### config.mk
export PLATFORM = ihp-sg13g2
export DESIGN_NAME = fifo_uart_tx
export DESIGN_NICKNAME = d
export VERILOG_FILES = /design/src/rtl/fifo_uart_tx.sv
export SDC_FILE = /design/constraint.sdc
export NUM_CORES = 1
export LEC_CHECK = 0
export BUFFER_PORTS_ARGS = -buffer_cell sg13g2_buf_2
export CORE_MARGIN = 35
export CORE_UTILIZATION = 40
export CTS_CLUSTER_SIZE = 4
export DETAILED_ROUTE_END_ITERATION = 10
export PLACE_DENSITY = 0.7
export SLEW_MARGIN = 10
export SYNTH_ARGS = -nofsm -noshare
export SYNTH_HDL_FRONTEND = slang
export SYNTH_SLANG_ARGS = --single-unit
### constraint.sdc
create_clock -name clk -period 1.5 [get_ports clk]
set_clock_uncertainty 0.2 [all_clocks]
set_input_delay 0.45 -clock clk [delete_from_list [all_inputs] [get_ports clk]]
set_output_delay 0.45 -clock clk [all_outputs]
set_load 0.01 [all_outputs]
### src/rtl/fifo_uart_tx.sv
// fifo_uart_tx: pops bytes from a registered-output FIFO and sends each one as an 8N1 UART frame.
// Every output is a flop whose value is decoded from the next state.
module fifo_uart_tx #(
   parameter int CLKS_PER_BIT = 16
) (
   input  logic       clk,
   input  logic       rst,
   input  logic       enable,
   input  logic       fifo_empty,
   output logic       fifo_rd_en,
   input  logic [7:0] fifo_rd_data,
   output logic       tx,
   output logic       busy,
   output logic       frame_done
);
   // state   | meaning
   // S_IDLE  | line high, waiting for enable with data available
   // S_POP   | one-cycle read strobe to the FIFO
   // S_LATCH | FIFO data_out valid, loaded into the shift register
   // S_START | start bit (tx low) for one bit period
   // S_DATA  | eight data bits, LSB first
   // S_STOP  | stop bit (tx high), frame_done on its last cycle
   typedef enum logic [2:0] {
      S_IDLE, S_POP, S_LATCH, S_START, S_DATA, S_STOP
   } state_t;

   localparam int BW = (CLKS_PER_BIT > 1) ? $clog2(CLKS_PER_BIT) : 1;
   localparam logic [BW-1:0] BAUD_LAST = BW'(CLKS_PER_BIT - 1);

   state_t        state, state_nxt;
   logic [2:0]    bit_cnt, bit_nxt;
   logic [BW-1:0] baud_cnt, baud_nxt;
   logic [7:0]    shreg, shreg_nxt;
   logic          tx_nxt, busy_nxt, rd_en_nxt, done_nxt;
   logic          baud_end;

   assign baud_end = (baud_cnt == BAUD_LAST);

   always_comb begin
      state_nxt = state;
      bit_nxt   = bit_cnt;
      baud_nxt  = baud_cnt;
      shreg_nxt = shreg;
      case (state)
         S_IDLE: begin
            if (enable && !fifo_empty) state_nxt = S_POP;
         end
         S_POP: begin
            state_nxt = S_LATCH;
         end
         S_LATCH: begin
            shreg_nxt = fifo_rd_data;
            baud_nxt  = '0;
            bit_nxt   = '0;
            state_nxt = S_START;
         end
         S_START: begin
            if (baud_end) begin
               baud_nxt  = '0;
               state_nxt = S_DATA;
            end else begin
               baud_nxt = baud_cnt + 1'b1;
            end
         end
         S_DATA: begin
            if (baud_end) begin
               baud_nxt  = '0;
               shreg_nxt = {1'b0, shreg[7:1]};
               if (bit_cnt == 3'd7) begin
                  bit_nxt   = '0;
                  state_nxt = S_STOP;
               end else begin
                  bit_nxt = bit_cnt + 3'd1;
               end
            end else begin
               baud_nxt = baud_cnt + 1'b1;
            end
         end
         S_STOP: begin
            if (baud_end) begin
               baud_nxt  = '0;
               state_nxt = S_IDLE;
            end else begin
               baud_nxt = baud_cnt + 1'b1;
            end
         end
         default: state_nxt = S_IDLE;
      endcase

      // Outputs are decoded from the next state so the flops below line up with the state they describe.
      tx_nxt    = 1'b1;
      if (state_nxt == S_START) tx_nxt = 1'b0;
      if (state_nxt == S_DATA)  tx_nxt = shreg_nxt[0];
      busy_nxt  = (state_nxt != S_IDLE);
      rd_en_nxt = (state_nxt == S_POP);
      done_nxt  = (state_nxt == S_STOP) && (baud_nxt == BAUD_LAST);
   end

   always_ff @(posedge clk or posedge rst) begin
      if (rst) begin
         state      <= S_IDLE;
         bit_cnt    <= '0;
         baud_cnt   <= '0;
         shreg      <= '0;
         tx         <= 1'b1;
         busy       <= 1'b0;
         fifo_rd_en <= 1'b0;
         frame_done <= 1'b0;
      end else begin
         state      <= state_nxt;
         bit_cnt    <= bit_nxt;
         baud_cnt   <= baud_nxt;
         shreg      <= shreg_nxt;
         tx         <= tx_nxt;
         busy       <= busy_nxt;
         fifo_rd_en <= rd_en_nxt;
         frame_done <= done_nxt;
      end
   end
endmodule

; ---- After elaboration in Yosys (flattened, before gate mapping)
; Index checks and enable logic that the tools add are counted.
[word_totals]
regBits = 22
inputBits = 12
output_inout_bits = 4
elab_cells = 47
[op_classes]
n_addsub = 2
n_eq_ne = 13
mux = 15
reduce_logical = 8
[ops]
columns = operator, n
row1 = $mux 3, 7
row2 = $pmux 3 s6, 1
row3 = $pmux 8 s2, 1
row4 = $eq 3x3->1 const B, 5
row5 = $eq 3x2->1 const B, 3
row6 = $eq 4x4->1 const B, 2
row7 = $mux 8, 1
row8 = $pmux 4 s2, 1
row9 = $eq 3x1->1 const B, 2
row10 = $pmux 3 s2, 1
row11 = $add 4x1->4 const B, 1
row12 = $mux 4, 1
row13 = $add 3x1->3 const B, 1
row14 = $logic_not 3->1, 1
row15 = $reduce_bool 3->1, 1
row16 = $reduce_or 3->1, 1
row17 = $logic_and 1x1->1, 2
row18 = $mux 1, 2
row19 = $ne 2x2->1 const B, 1
row20 = $reduce_and 2->1, 1
row21 = $reduce_bool 2->1, 1
row22 = $logic_not 1->1, 1

; ---- Depth between registers and ports, before layout
; Gate-level depths: netlist (run 1).
[logic_depth]
ltp_word = 7
mapped_depth = 6
ltp_nobuf = 5

; ---- Worst setup path after synthesis (run 1)
; No wires, ideal clock.
[synth_path]
kind = register -> register
startpoint = reg baud_cnt[0]
endpoint = reg bit_cnt[1]
setup_time_ps = 120
t_arrival_ps = 945
required_ps = 1180
path_slack_ps = 235
path_stages_with_launch = 7
n_path_buf = 1
period_less_slack_ps = 1265
path_cell_list = dfrbpq_1 -> nand4_1 -> buf_4 -> nor4_2 -> nand2_1 -> xor2_1 -> nor2_2
[synth_between]
elab_chain_cells = 3
[synth_lines]
columns = item, line_no
row1 = start: declaration, 32  ; logic [BW-1:0] baud_cnt, baud_nxt;
row2 = start signal: assignment, 112  ; baud_cnt <= baud_nxt;
row3 = $eq 4x4->1, 37  ; assign baud_end = (baud_cnt == BAUD_LAST);
row4 = $ne 2x2->1 (no line), -
row5 = $reduce_and 2->1 (no line), -
row6 = end signal: assignment, 111  ; bit_cnt <= bit_nxt;
row7 = end: declaration, 31  ; logic [2:0] bit_cnt, bit_nxt;
; No other way between the ends.
; A chain may end at the register's enable or synchronous reset.

; ---- Worst setup path after layout (run 1)
[layout_path]
startpoint = reg baud_cnt[0]
endpoint = reg tx
[layout_between]
elab_chain_cells = 6
elab_cells_between_ends = 11
classes_between = eq/ne (3) / mux (8)
[layout_lines]
columns = item, line_no
row1 = $eq 4x4->1 (*), 37
row2 = "$mux 3, on equally long branches", "80, 58, 66"
row3 = $pmux 3 s6, 44  ; case (state)
row4 = $eq 3x2->1, 92  ; if (state_nxt == S_START) tx_nxt = 1'b0;
row5 = $mux 1, 92
row6 = $mux 1 (*), 93  ; if (state_nxt == S_DATA) tx_nxt = shreg_nxt[0];
row7 = end signal: assignment, 114  ; tx <= tx_nxt;
row8 = end: declaration, 12  ; output logic tx,
; Every way passes the cells marked *; elsewhere a longest branch is shown, timed or not. The select of a mux whose other input is x is not followed.

==> summary.txt, run 1 <==
Synthesis
  – Dominant synthesized flop cell: dfrbpq_1
  – Syn Inst Count: 123
  – Largest cells by area after synthesis: dfrbpq_1 (53%), nand2_1 (7.9%), a21oi_1 (4.9%)
  – Synth area leader: dfrbpq_1
  – Syn Area/Cell: 16.4 sq um
  – Synth Cell Area: 2020 sq um
  – Mapped Nets: 135
  – Yosys warning count: 1
  – Post-synth cell types: 29
  – Sequential-to-total area share from yosys stat: 53.3%
  – Yosys reg bits: 22
  – Area share of the largest cell type after synthesis: 53.3%

Power and ir drop
  – Peak supply drop: 4.64 mV
  – P per Cell Area: 462 nW/um^2
  – Leak: 168 nW

Routing
  – Vias per std cell: 6.26
  – WL per Instance: 23.8 um
  – ANT nets after route: 0
  – Initial DRC Count: 21
  – DRC viols: 0
  – Via count: 952
  – DRT Pass-1 Iters: 4
  – WL final: 3610 um

Clock tree
  – CTS tree: built
  – Reg clk slew, reported paths: 50 ps
  – Latest clock arrival within the worst-skew pair: 190 ps
  – CTS Buffer Depth: 2
  – CTS root buffer: buf_4
  – CTS H-tree depth: 2
  – CTS Buf Count: 5
  – Clock Sinks: 22
  – Number of setup buffers added after CTS: 0
  – CTS Hold Bufs: 0
  – CTS resizes: 0

Timing
  – Slew headroom: 90.3%
  – Worst slew pin tran: 242 ps
  – Final setup TNS: 0 ps
  – Peak Freq: 728 MHz
  – Period Utilization, post-route: 91.6%
  – Max-fanout violation count: 0
  – RSZ-0062 raised after global routing: false
  – Hold Vio Cnt, Final: 0
  – Final setup viols: 0
  – Min cycle time layout: 1370 ps
  – Slew Viols, Final: 0

Cells and area
  – Share of post-route cells with drive strength above 1: 17.1%
  – Nets@finish: 164
  – Fill cells: 299
  – N_diodes: 0
  – Final core utilization: 47.6%
  – Multi-input logic area: 826 sq um
  – Cell area after layout: 2300 sq um
  – Layout area overhead: 13.6%
  – Area occupied by registers: 1080 sq um

Place
  – Placed standard-cell area: 2220 sq um
  – Hpwl dp: 2820 um
  – Port Buffers: 15
  – Routability cong.: 0.499

Global route
  – Tot GR Track Use: 2.57%
  – Grt ovf: 0
  – Vias in the first global route: 942
  – Antenna violations before repair: 0
  – Pin count of the biggest net entering global routing: 9
  – First-pass GRT wire length: 5670 um

Worst hold path
  – HP Start: shreg[5]
  – Hold Path Depth: 2
  – Class of the worst hold path: register to register

Worst setup path
  – Crit path launch type: register
  – Worst R2R Path Depth: 6
  – Crit end category: register
  – Crit Path Category: register to register
  – CP Max Fanout: 8
  – Worst path required time: 1380 ps
  – WP data arrival: 1250 ps
  – Critical path origin: baud_cnt[0]
  – Worst R2R Start: baud_cnt[0]

Die
  – Io pins: 16
  – Core area: 4830 sq um
  – Initial Utilization: 41.9%
  – Die H: 141 um
  – Die area: 19900 sq um
  – Chip Width: 141 um
  – TAP cells: 0
  – Num rows: 18

Run status
  – Status: complete, no violations

Job
  – Max Cap Viol: 0
[cell type report]
class | instances | share of cell area, %
multi-input cells | 86 | 35.9
repair buffers | 28 | 11.4
inverters | 9 | 2.13
flip-flops and latches | 22 | 46.9
clock inverters | 2 | 0.474
clock buffers | 5 | 3.16
[worst max-delay path, cell delays in order, from the launching register on]
cell      delay [ps]
dfrbpq_1         270
nand4_1          210
buf_1            160
nor4_1           180
a221oi_1         100
o21ai_1           70
o21ai_1           60
[power breakdown]
part / total [W] / switching (W) / internal [W]
sequential: 0.000776 / 0.00000303 / 0.000773
clock: 0.000256 / 0.000129 / 0.000127
combinational: 0.0000308 / 0.0000148 / 0.0000160
[synth_stat cells (2+ instances only)]
| library cell | count |
|---|---|
| a221oi_1 | 2 |
| buf_2 | 2 |
| a21o_1 | 2 |
| nand2b_1 | 3 |
| a21oi_1 | 11 |
| buf_1 | 2 |
| xor2_1 | 2 |
| nand4_1 | 2 |
| o21ai_1 | 7 |
| nand2_1 | 22 |
| dfrbpq_1 | 22 |
| nor3_1 | 5 |
| a22oi_1 | 6 |
| nor2_2 | 2 |
| mux2_1 | 2 |
| inv_1 | 9 |
| nor2_1 | 8 |
| nor4_1 | 3 |
[metrics by stage]
stage | worst slack [ps] | hold slack [ps] | cells | total power (W)
finish | 126 | 96.7 | 152 | 0.00106
global route | 28.4 | 104 | 152 | 0.00110
CTS | 122 | 96.9 | 152 | 0.00107
detailed placement | 153 | 84.6 | 145 | 0.000815
global placement | 174 | 78.7 | 145 | 0.000814
floorplan | 235 | 66.1 | 123 | 0.000794
[final timing paths]
| path | endpoint | slack, ps |
|---|---|---|
| setup / recovery | tx | 130 |
| hold / removal | shreg[5] | 100 |
| setup reg to reg | tx | 130 |
| hold reg to reg | shreg[5] | 100 |
| max in group asynchronous | state[1] | 520 |
| min in group asynchronous | shreg[4] | 460 |
[cell families after synthesis]
family | count (synthesis) | synth area share, %
XOR/XNOR | 3 | 2.15
multiplexers | 2 | 1.79
flip-flops | 22 | 53.3
AND/OR/NAND/NOR | 53 | 22.9
buffers and inverters | 15 | 5.92
AO/OA/AOI/OAI | 28 | 14.0
[registers in the layout, summed over array words and instances, names as in the netlist]
name	count
state	3
bit_cnt	3
tx	1
busy	1
fifo_rd_en	1
baud_cnt	4
frame_done	1
shreg	8
[cell usage in the layout (no fill, tap or decap)]
cell / n
dfrbpq_1: 22
inv_1: 11
buf_1: 11
nor2_1: 8
nand3_1: 1
and4_1: 1
buf_2: 15
a22oi_1: 6
nand4_1: 2
xor2_1: 2
buf_4: 5
nor3_1: 5
nand2_1: 22
nand2b_1: 3
nor2b_1: 1
or2_1: 1
a21o_1: 2
nor4_2: 1
xnor2_1: 1
nor2_2: 2
or2_2: 1
and2_1: 1
buf_8: 2
o21ai_1: 7
mux2_1: 2
a221oi_1: 2
a21oi_1: 11
nor4_1: 3
and3_1: 1
[routing by layer]
metal	GRT usage, %	vias to the layer above	routed length (um)
Metal2	5.66	416	1690
Metal4	0	2	124
Metal1	-	498	-
Metal3	4.70	36	1790
Metal5	0	-	2
(Power assumes the default switching activity.)
==> inputs of run 2 (changes only) <==
==> constraint.sdc (replaced) <==
create_clock -name clk -period 1.5 [get_ports clk]
set_clock_uncertainty 0.2 [all_clocks]
set_input_delay 0 -clock clk [delete_from_list [all_inputs] [get_ports clk]]
set_output_delay 0 -clock clk [all_outputs]
set_load 0.02 [all_outputs]
==> run 2 against run 1 <==
  * Worst setup slack worse by 10 ps
  * Clock power about the same
  * Highest routed layer is now Metal4
  * Critical endpoint is now shreg[0]
  * Critical path depth down 1
==> summary.txt, run 2 (same netlist as run 1, synthesis figures left out) <==
Routing
  – Metal3 wire len: 1810 um
  – Via count: 1005
  – WL Metal2: 1870 um
  – Initial DRC Count: 47
  – DRT Pass-1 Iters: 4
  – ANT nets after route: 0
  – WL per Instance: 23.0 um
  – WL final: 3790 um
  – Metal4 Routed Length: 112 um
  – DRC viols: 0
  – Vias per std cell: 6.09
  – Top Layer Used: Metal4

Worst setup path
  – Buf/Inv on CP: 2
  – Worst path required time: 1380 ps
  – Crit Path Category: register to register
  – Crit-path cells: and3_1 -> nand4_1 -> a221oi_1 -> buf_1 -> inv_1
  – CP Max Fanout: 8
  – Worst path max stage delay: 280 ps
  – Crit-path slowest cell: dfrbpq_1
  – CP top delay family: simple AND/OR/NAND/NOR gates
  – Crit path launch type: register
  – WP data arrival: 1270 ps
  – Crit end category: register

Clock tree
  – CTS H-tree depth: 2
  – Latest clock arrival within the worst-skew pair: 200 ps
  – CTS tree: built
  – Reg clk slew, reported paths: 50 ps
  – CTS Buf Count: 5
  – Clock Sinks: 22
  – CTS root buffer: buf_4
  – CTS resizes: 0
  – CTS Buffer Depth: 2

Cells and area
  – Most frequent cells in the layout: nand2_1 (22), dfrbpq_1 (22), buf_2 (16), buf_1 (14)
  – Reg with most FFs: shreg
  – Biggest regs: shreg x8, baud_cnt x4
  – Fin cells: 165
  – Multi-input logic area: 826 sq um
  – Layout area overhead: 21.7%
  – Fill cells: 269
  – Area occupied by registers: 1080 sq um
  – Nets@finish: 177
  – Share of post-route cells with drive strength above 1: 15.2%
  – Max reg flops: 8
  – N_diodes: 0

Job
  – Max Cap Viol: 0

Die
  – Io pins: 16
  – Chip Width: 141 um
  – Die area: 19900 sq um
  – Die H: 141 um
  – Initial Utilization: 41.9%
  – Num rows: 18
  – Core area: 4830 sq um
  – TAP cells: 0

Global route
  – Pin count of the biggest net entering global routing: 9
  – Vias in the first global route: 987
  – Antenna violations before repair: 0
  – Grt ovf: 0
  – Tot GR Track Use: 2.62%
  – First-pass GRT wire length: 5880 um

Timing
  – Period Utilization, post-route: 92.3%
  – Slew Viols, Final: 0
  – Final setup viols: 0
  – Min cycle time layout: 1380 ps
  – RSZ-0062 raised after global routing: false
  – Worst slew pin tran: 227 ps
  – Final setup TNS: 0 ps
  – Peak Freq: 723 MHz
  – Hold Vio Cnt, Final: 0
  – Max-fanout violation count: 0
  – Slew headroom: 91.0%

Worst hold path
  – Class of the worst hold path: register to register

Power and ir drop
  – Peak supply drop: 3.80 mV
  – Leak: 166 nW
  – P per Cell Area: 436 nW/um^2

Run status
  – Status: complete, no violations

Place
  – Hpwl dp: 2880 um
  – Routability cong.: 0.501
  – Port Buffers: 15
  – Cells after DPL: 145
## run 2: changes by cell type in the layout (fill, tap and decap cells not counted), sizes merged
| cell | before | now |
|---|---|---|
| dlygate4sd3 | 0 | 11 |
| buf | 33 | 35 |
## run 2: what timing repair did
| item | in CTS | in global routing |
|---|---|---|
| hold buffers | 11 | 0 |
| endpoints found under the hold margin | 18 | 0 |
| setup buffers | 0 | 2 |
| setup endpoints to repair | 0 | 1 |
## run 2: where the power goes
group / internal, W / switching (W) / total, W
clock: 0.000127 / 0.000127 / 0.000254
sequential: 0.000773 / 0.00000305 / 0.000776
combinational: 0.0000261 / 0.0000176 / 0.0000437
## run 2: area by class of cell
cell class	instances	area share, %
timing repair buffer	41	17.3
multi-input combinational	86	33.5
clock inverter	2	0.442
sequential	22	43.8
clock buffer	5	2.95
inverter	9	1.99
## run 2: layer usage
layer	global-route usage, %	up-vias
Metal2	6.11	456
Metal1	-	525
Metal5	0	-
Metal3	4.54	24
Metal4	0	0
## run 2: worst paths after layout
check | start | end | slack, ps | cells after the start
worst min register to register | shreg[1] | shreg[1] | 90 | 2
worst min-delay path | shreg[1] | shreg[1] | 90 | 2
min in group asynchronous | rst | baud_cnt[2] | 350 | 3
max in group asynchronous | rst | busy | 450 | 4
worst max-delay path | baud_cnt[0] | shreg[0] | 120 | 5
worst max register to register | baud_cnt[0] | shreg[0] | 120 | 5
## run 2: through the flow
stage | hold slack (ps) | cell area (sq um) | worst slack, ps | total power, W | util [%]
after floorplan | -127 | 2020 | 235 | 0.000794 | -
after global placement | -50.6 | 2180 | 176 | 0.000810 | 45.2
after CTS | 93.3 | 2450 | 125 | 0.00108 | 50.6
after detailed placement | -46.7 | 2180 | 147 | 0.000811 | 45.2
after global routing | 101 | 2460 | 14.2 | 0.00110 | 50.9
final | 92.0 | 2460 | 116 | 0.00107 | 50.9
## run 2: worst reg2reg max path: stages, from the launching register on
cell	delay (ps)
dfrbpq_1	280
and3_1	210
nand4_1	200
a221oi_1	230
buf_1	120
inv_1	30
==> inputs of run 3 (changes only) <==
ABC_AREA = 1   (was default)
==> run 3 against run 2 <==
  * Die area is 3.6% lower
  * Final cell count is 6.1% lower
  * Synthesized area is 7.2% lower
  * Critical endpoint is now tx
  * Highest routed layer unchanged
==> summary.txt, run 3 <==
Routing
  – DRC viols: 0
  – Initial DRC Count: 32
  – Vias per std cell: 5.58
  – ANT nets after route: 0
  – Via count: 865
  – WL per Instance: 22.0 um
  – DRT Pass-1 Iters: 4
  – WL final: 3410 um

Cells and area
  – Most frequent cells in the layout: dfrbpq_1 (22), inv_1 (20), buf_2 (20), nand2_1 (16)
  – Layout area overhead: 21.7%
  – Biggest regs: shreg x8, baud_cnt x4
  – Share of post-route cells with drive strength above 1: 20.0%
  – Commonest non-fill, non-tap cell in the layout: dfrbpq_1
  – Max reg flops: 8
  – N_diodes: 0
  – Reg with most FFs: shreg
  – Cell area after layout: 2290 sq um
  – Nets@finish: 167

Synthesis
  – Syn Area/Cell: 15.9 sq um
  – Sequential-to-total area share from yosys stat: 57.4%
  – Post-synth cell types: 18
  – Dominant synthesized flop cell: dfrbpq_1
  – Mapped Nets: 130
  – Syn Inst Count: 118
  – Synth cell count leaders: dfrbpq_1 (22), inv_1 (18), nand2_1 (16), o21ai_1 (11), nor2_1 (10)
  – Synth Cell Area: 1880 sq um
  – Area share of the largest cell type after synthesis: 57.4%
  – Yosys warning count: 1
  – Largest cells by area after synthesis: dfrbpq_1 (57%), nand2_1 (6.2%), o21ai_1 (5.3%)
  – Yosys reg bits: 22
  – Count leader, synth: dfrbpq_1
  – Synth area leader: dfrbpq_1

Global route
  – Grt ovf: 0
  – Tot GR Track Use: 2.50%
  – Antenna violations before repair: 0
  – First-pass GRT wire length: 5390 um
  – Pin count of the biggest net entering global routing: 9
  – Vias in the first global route: 901

Power and ir drop
  – Peak supply drop: 5.51 mV
  – Sw Pwr: 0.000139 W
  – Clock network power share: 18.8%
  – Internal power component: 0.000866 W
  – Logic pwr share: 4.4%
  – P per Cell Area: 440 nW/um^2
  – Tot Pwr: 0.00101 W
  – Sw Ratio: 13.8%
  – Flop pwr share: 76.7%
  – Leak: 142 nW

Worst hold path
  – WHS Endpoint: bit_cnt[2]
  – HP Start: bit_cnt[2]
  – Class of the worst hold path: register to register
  – Hold Path Depth: 2

Timing
  – Final setup TNS: 0 ps
  – Final WS setup: 103 ps
  – Final setup viols: 0
  – Hold Vio Cnt, Final: 0
  – Worst slew pin tran: 227 ps
  – Period Utilization, post-route: 93.1%
  – Slew Viols, Final: 0
  – Slew headroom: 91.0%
  – RSZ-0062 raised after global routing: false
  – Min cycle time layout: 1400 ps
  – Peak Freq: 716 MHz
  – Max-fanout violation count: 0

Die
  – Initial Utilization: 42.9%
  – Num rows: 17
  – Io pins: 16
  – Die area: 19200 sq um
  – Chip Width: 139 um
  – Die H: 139 um
  – TAP cells: 0
  – Core area: 4380 sq um

Run status
  – Status: complete, no violations

Clock tree
  – Latest clock arrival within the worst-skew pair: 190 ps
  – CTS H-tree depth: 2
  – CTS Buffer Depth: 2
  – CTS Buf Count: 5
  – CTS tree: built
  – CTS root buffer: buf_2
  – Reg clk slew, reported paths: 60 ps
  – Clock Sinks: 22

Worst setup path
  – Worst R2R End: tx
  – Crit Path Category: register to register
  – Worst path required time: 1380 ps
  – Worst R2R Start: state[2]
  – Worst R2R Path Depth: 7
  – Crit end category: register
  – CP Max Fanout: 4
  – R2r setup slk: 100 ps
  – Crit path launch type: register
  – WP data arrival: 1270 ps

Job
  – Max Cap Viol: 0

Place
  – Placed standard-cell area: 2040 sq um
  – Routability cong.: 0.495
  – Port Buffers: 15
  – Setup WS pre-CTS: 223 ps
  – Hpwl dp: 2600 um
[run 3: cell types whose count changed after synthesis, moves of 4 or more]
cell	previous run	this run
a21oi_1	11	6
inv_1	9	18
nand2_1	22	16
nand2_2	0	4
nand3_1	1	9
o21ai_1	7	11
[run 3: power by group through the flow]
| stage | logic, W | clock network [W] | registers, W |
|---|---|---|---|
| after floorplan | 0.0000132 | 0 | 0.000782 |
| after global placement | 0.0000278 | 0 | 0.000783 |
| after detailed placement | 0.0000285 | 0 | 0.000783 |
| after CTS | 0.0000446 | 0.000202 | 0.000770 |
| after global routing | 0.0000487 | 0.000219 | 0.000770 |
| final | 0.0000447 | 0.000189 | 0.000772 |
[run 3: worst max-delay path by stage]
stage / startpoint / endpoint
after floorplan: baud_cnt[0] / bit_cnt[1]
after global placement: baud_cnt[0] / bit_cnt[1]
after detailed placement: baud_cnt[0] / bit_cnt[1]
after CTS: state[2] / tx
after global routing: state[1] / tx
final: state[2] / tx
[run 3: cells by family (layout without fill, tap and decap cells)]
family,Yosys count,count (layout),share of synthesized area (%)
buffers and inverters,21,58,6.96
and+or+nand+nor,51,51,23.2
xor gates and xnor gates,1,1,0.773
DFF,22,22,57.4
AOI/OAI and AO/OA,23,23,11.7
[run 3: per-layer routing]
layer	wire (um)	share of wire (%)	global-route usage (%)
Metal2	1950	57	6.26
Metal3	1420	42	3.94
Metal4	34	1.0	0
Metal5	0	0	0
[run 3: repair_timing]
action	4_1_cts	5_1_grt
gates resized for setup	0	1
endpoints found under the hold margin	16	0
hold buffers	11	0
setup buffers	0	0
endpoints found under the setup margin	0	1
[run 3: critical path, stage by stage (launching register included)]
cell	delay, ps
dfrbpq_1	240
nor2_1	80
nand3_1	40
dlygate4sd3_1	390
nand3_1	120
nor3_2	110
nand2_1	80
nand2_1	30
[run 3: through the flow]
stage	hold slack (ps)	cells	utilization, %
2_1_floorplan	-98.5	118	-
3_3_place_gp	-16.2	137	46.6
3_5_place_dp	-15.8	137	46.6
4_1_cts	109	155	52.0
5_1_grt	132	155	52.2
6_report	108	155	52.2
[run 3: area by class of cell]
| cell class | instances | area (sq um) |
|---|---|---|
| inverter | 21 | 131 |
| timing repair buffer | 30 | 345 |
| sequential | 22 | 1080 |
| fill | 262 | 2090 |
| multi-input combinational | 75 | 677 |
| clock buffer | 5 | 45.4 |
| clock inverter | 2 | 10.9 |
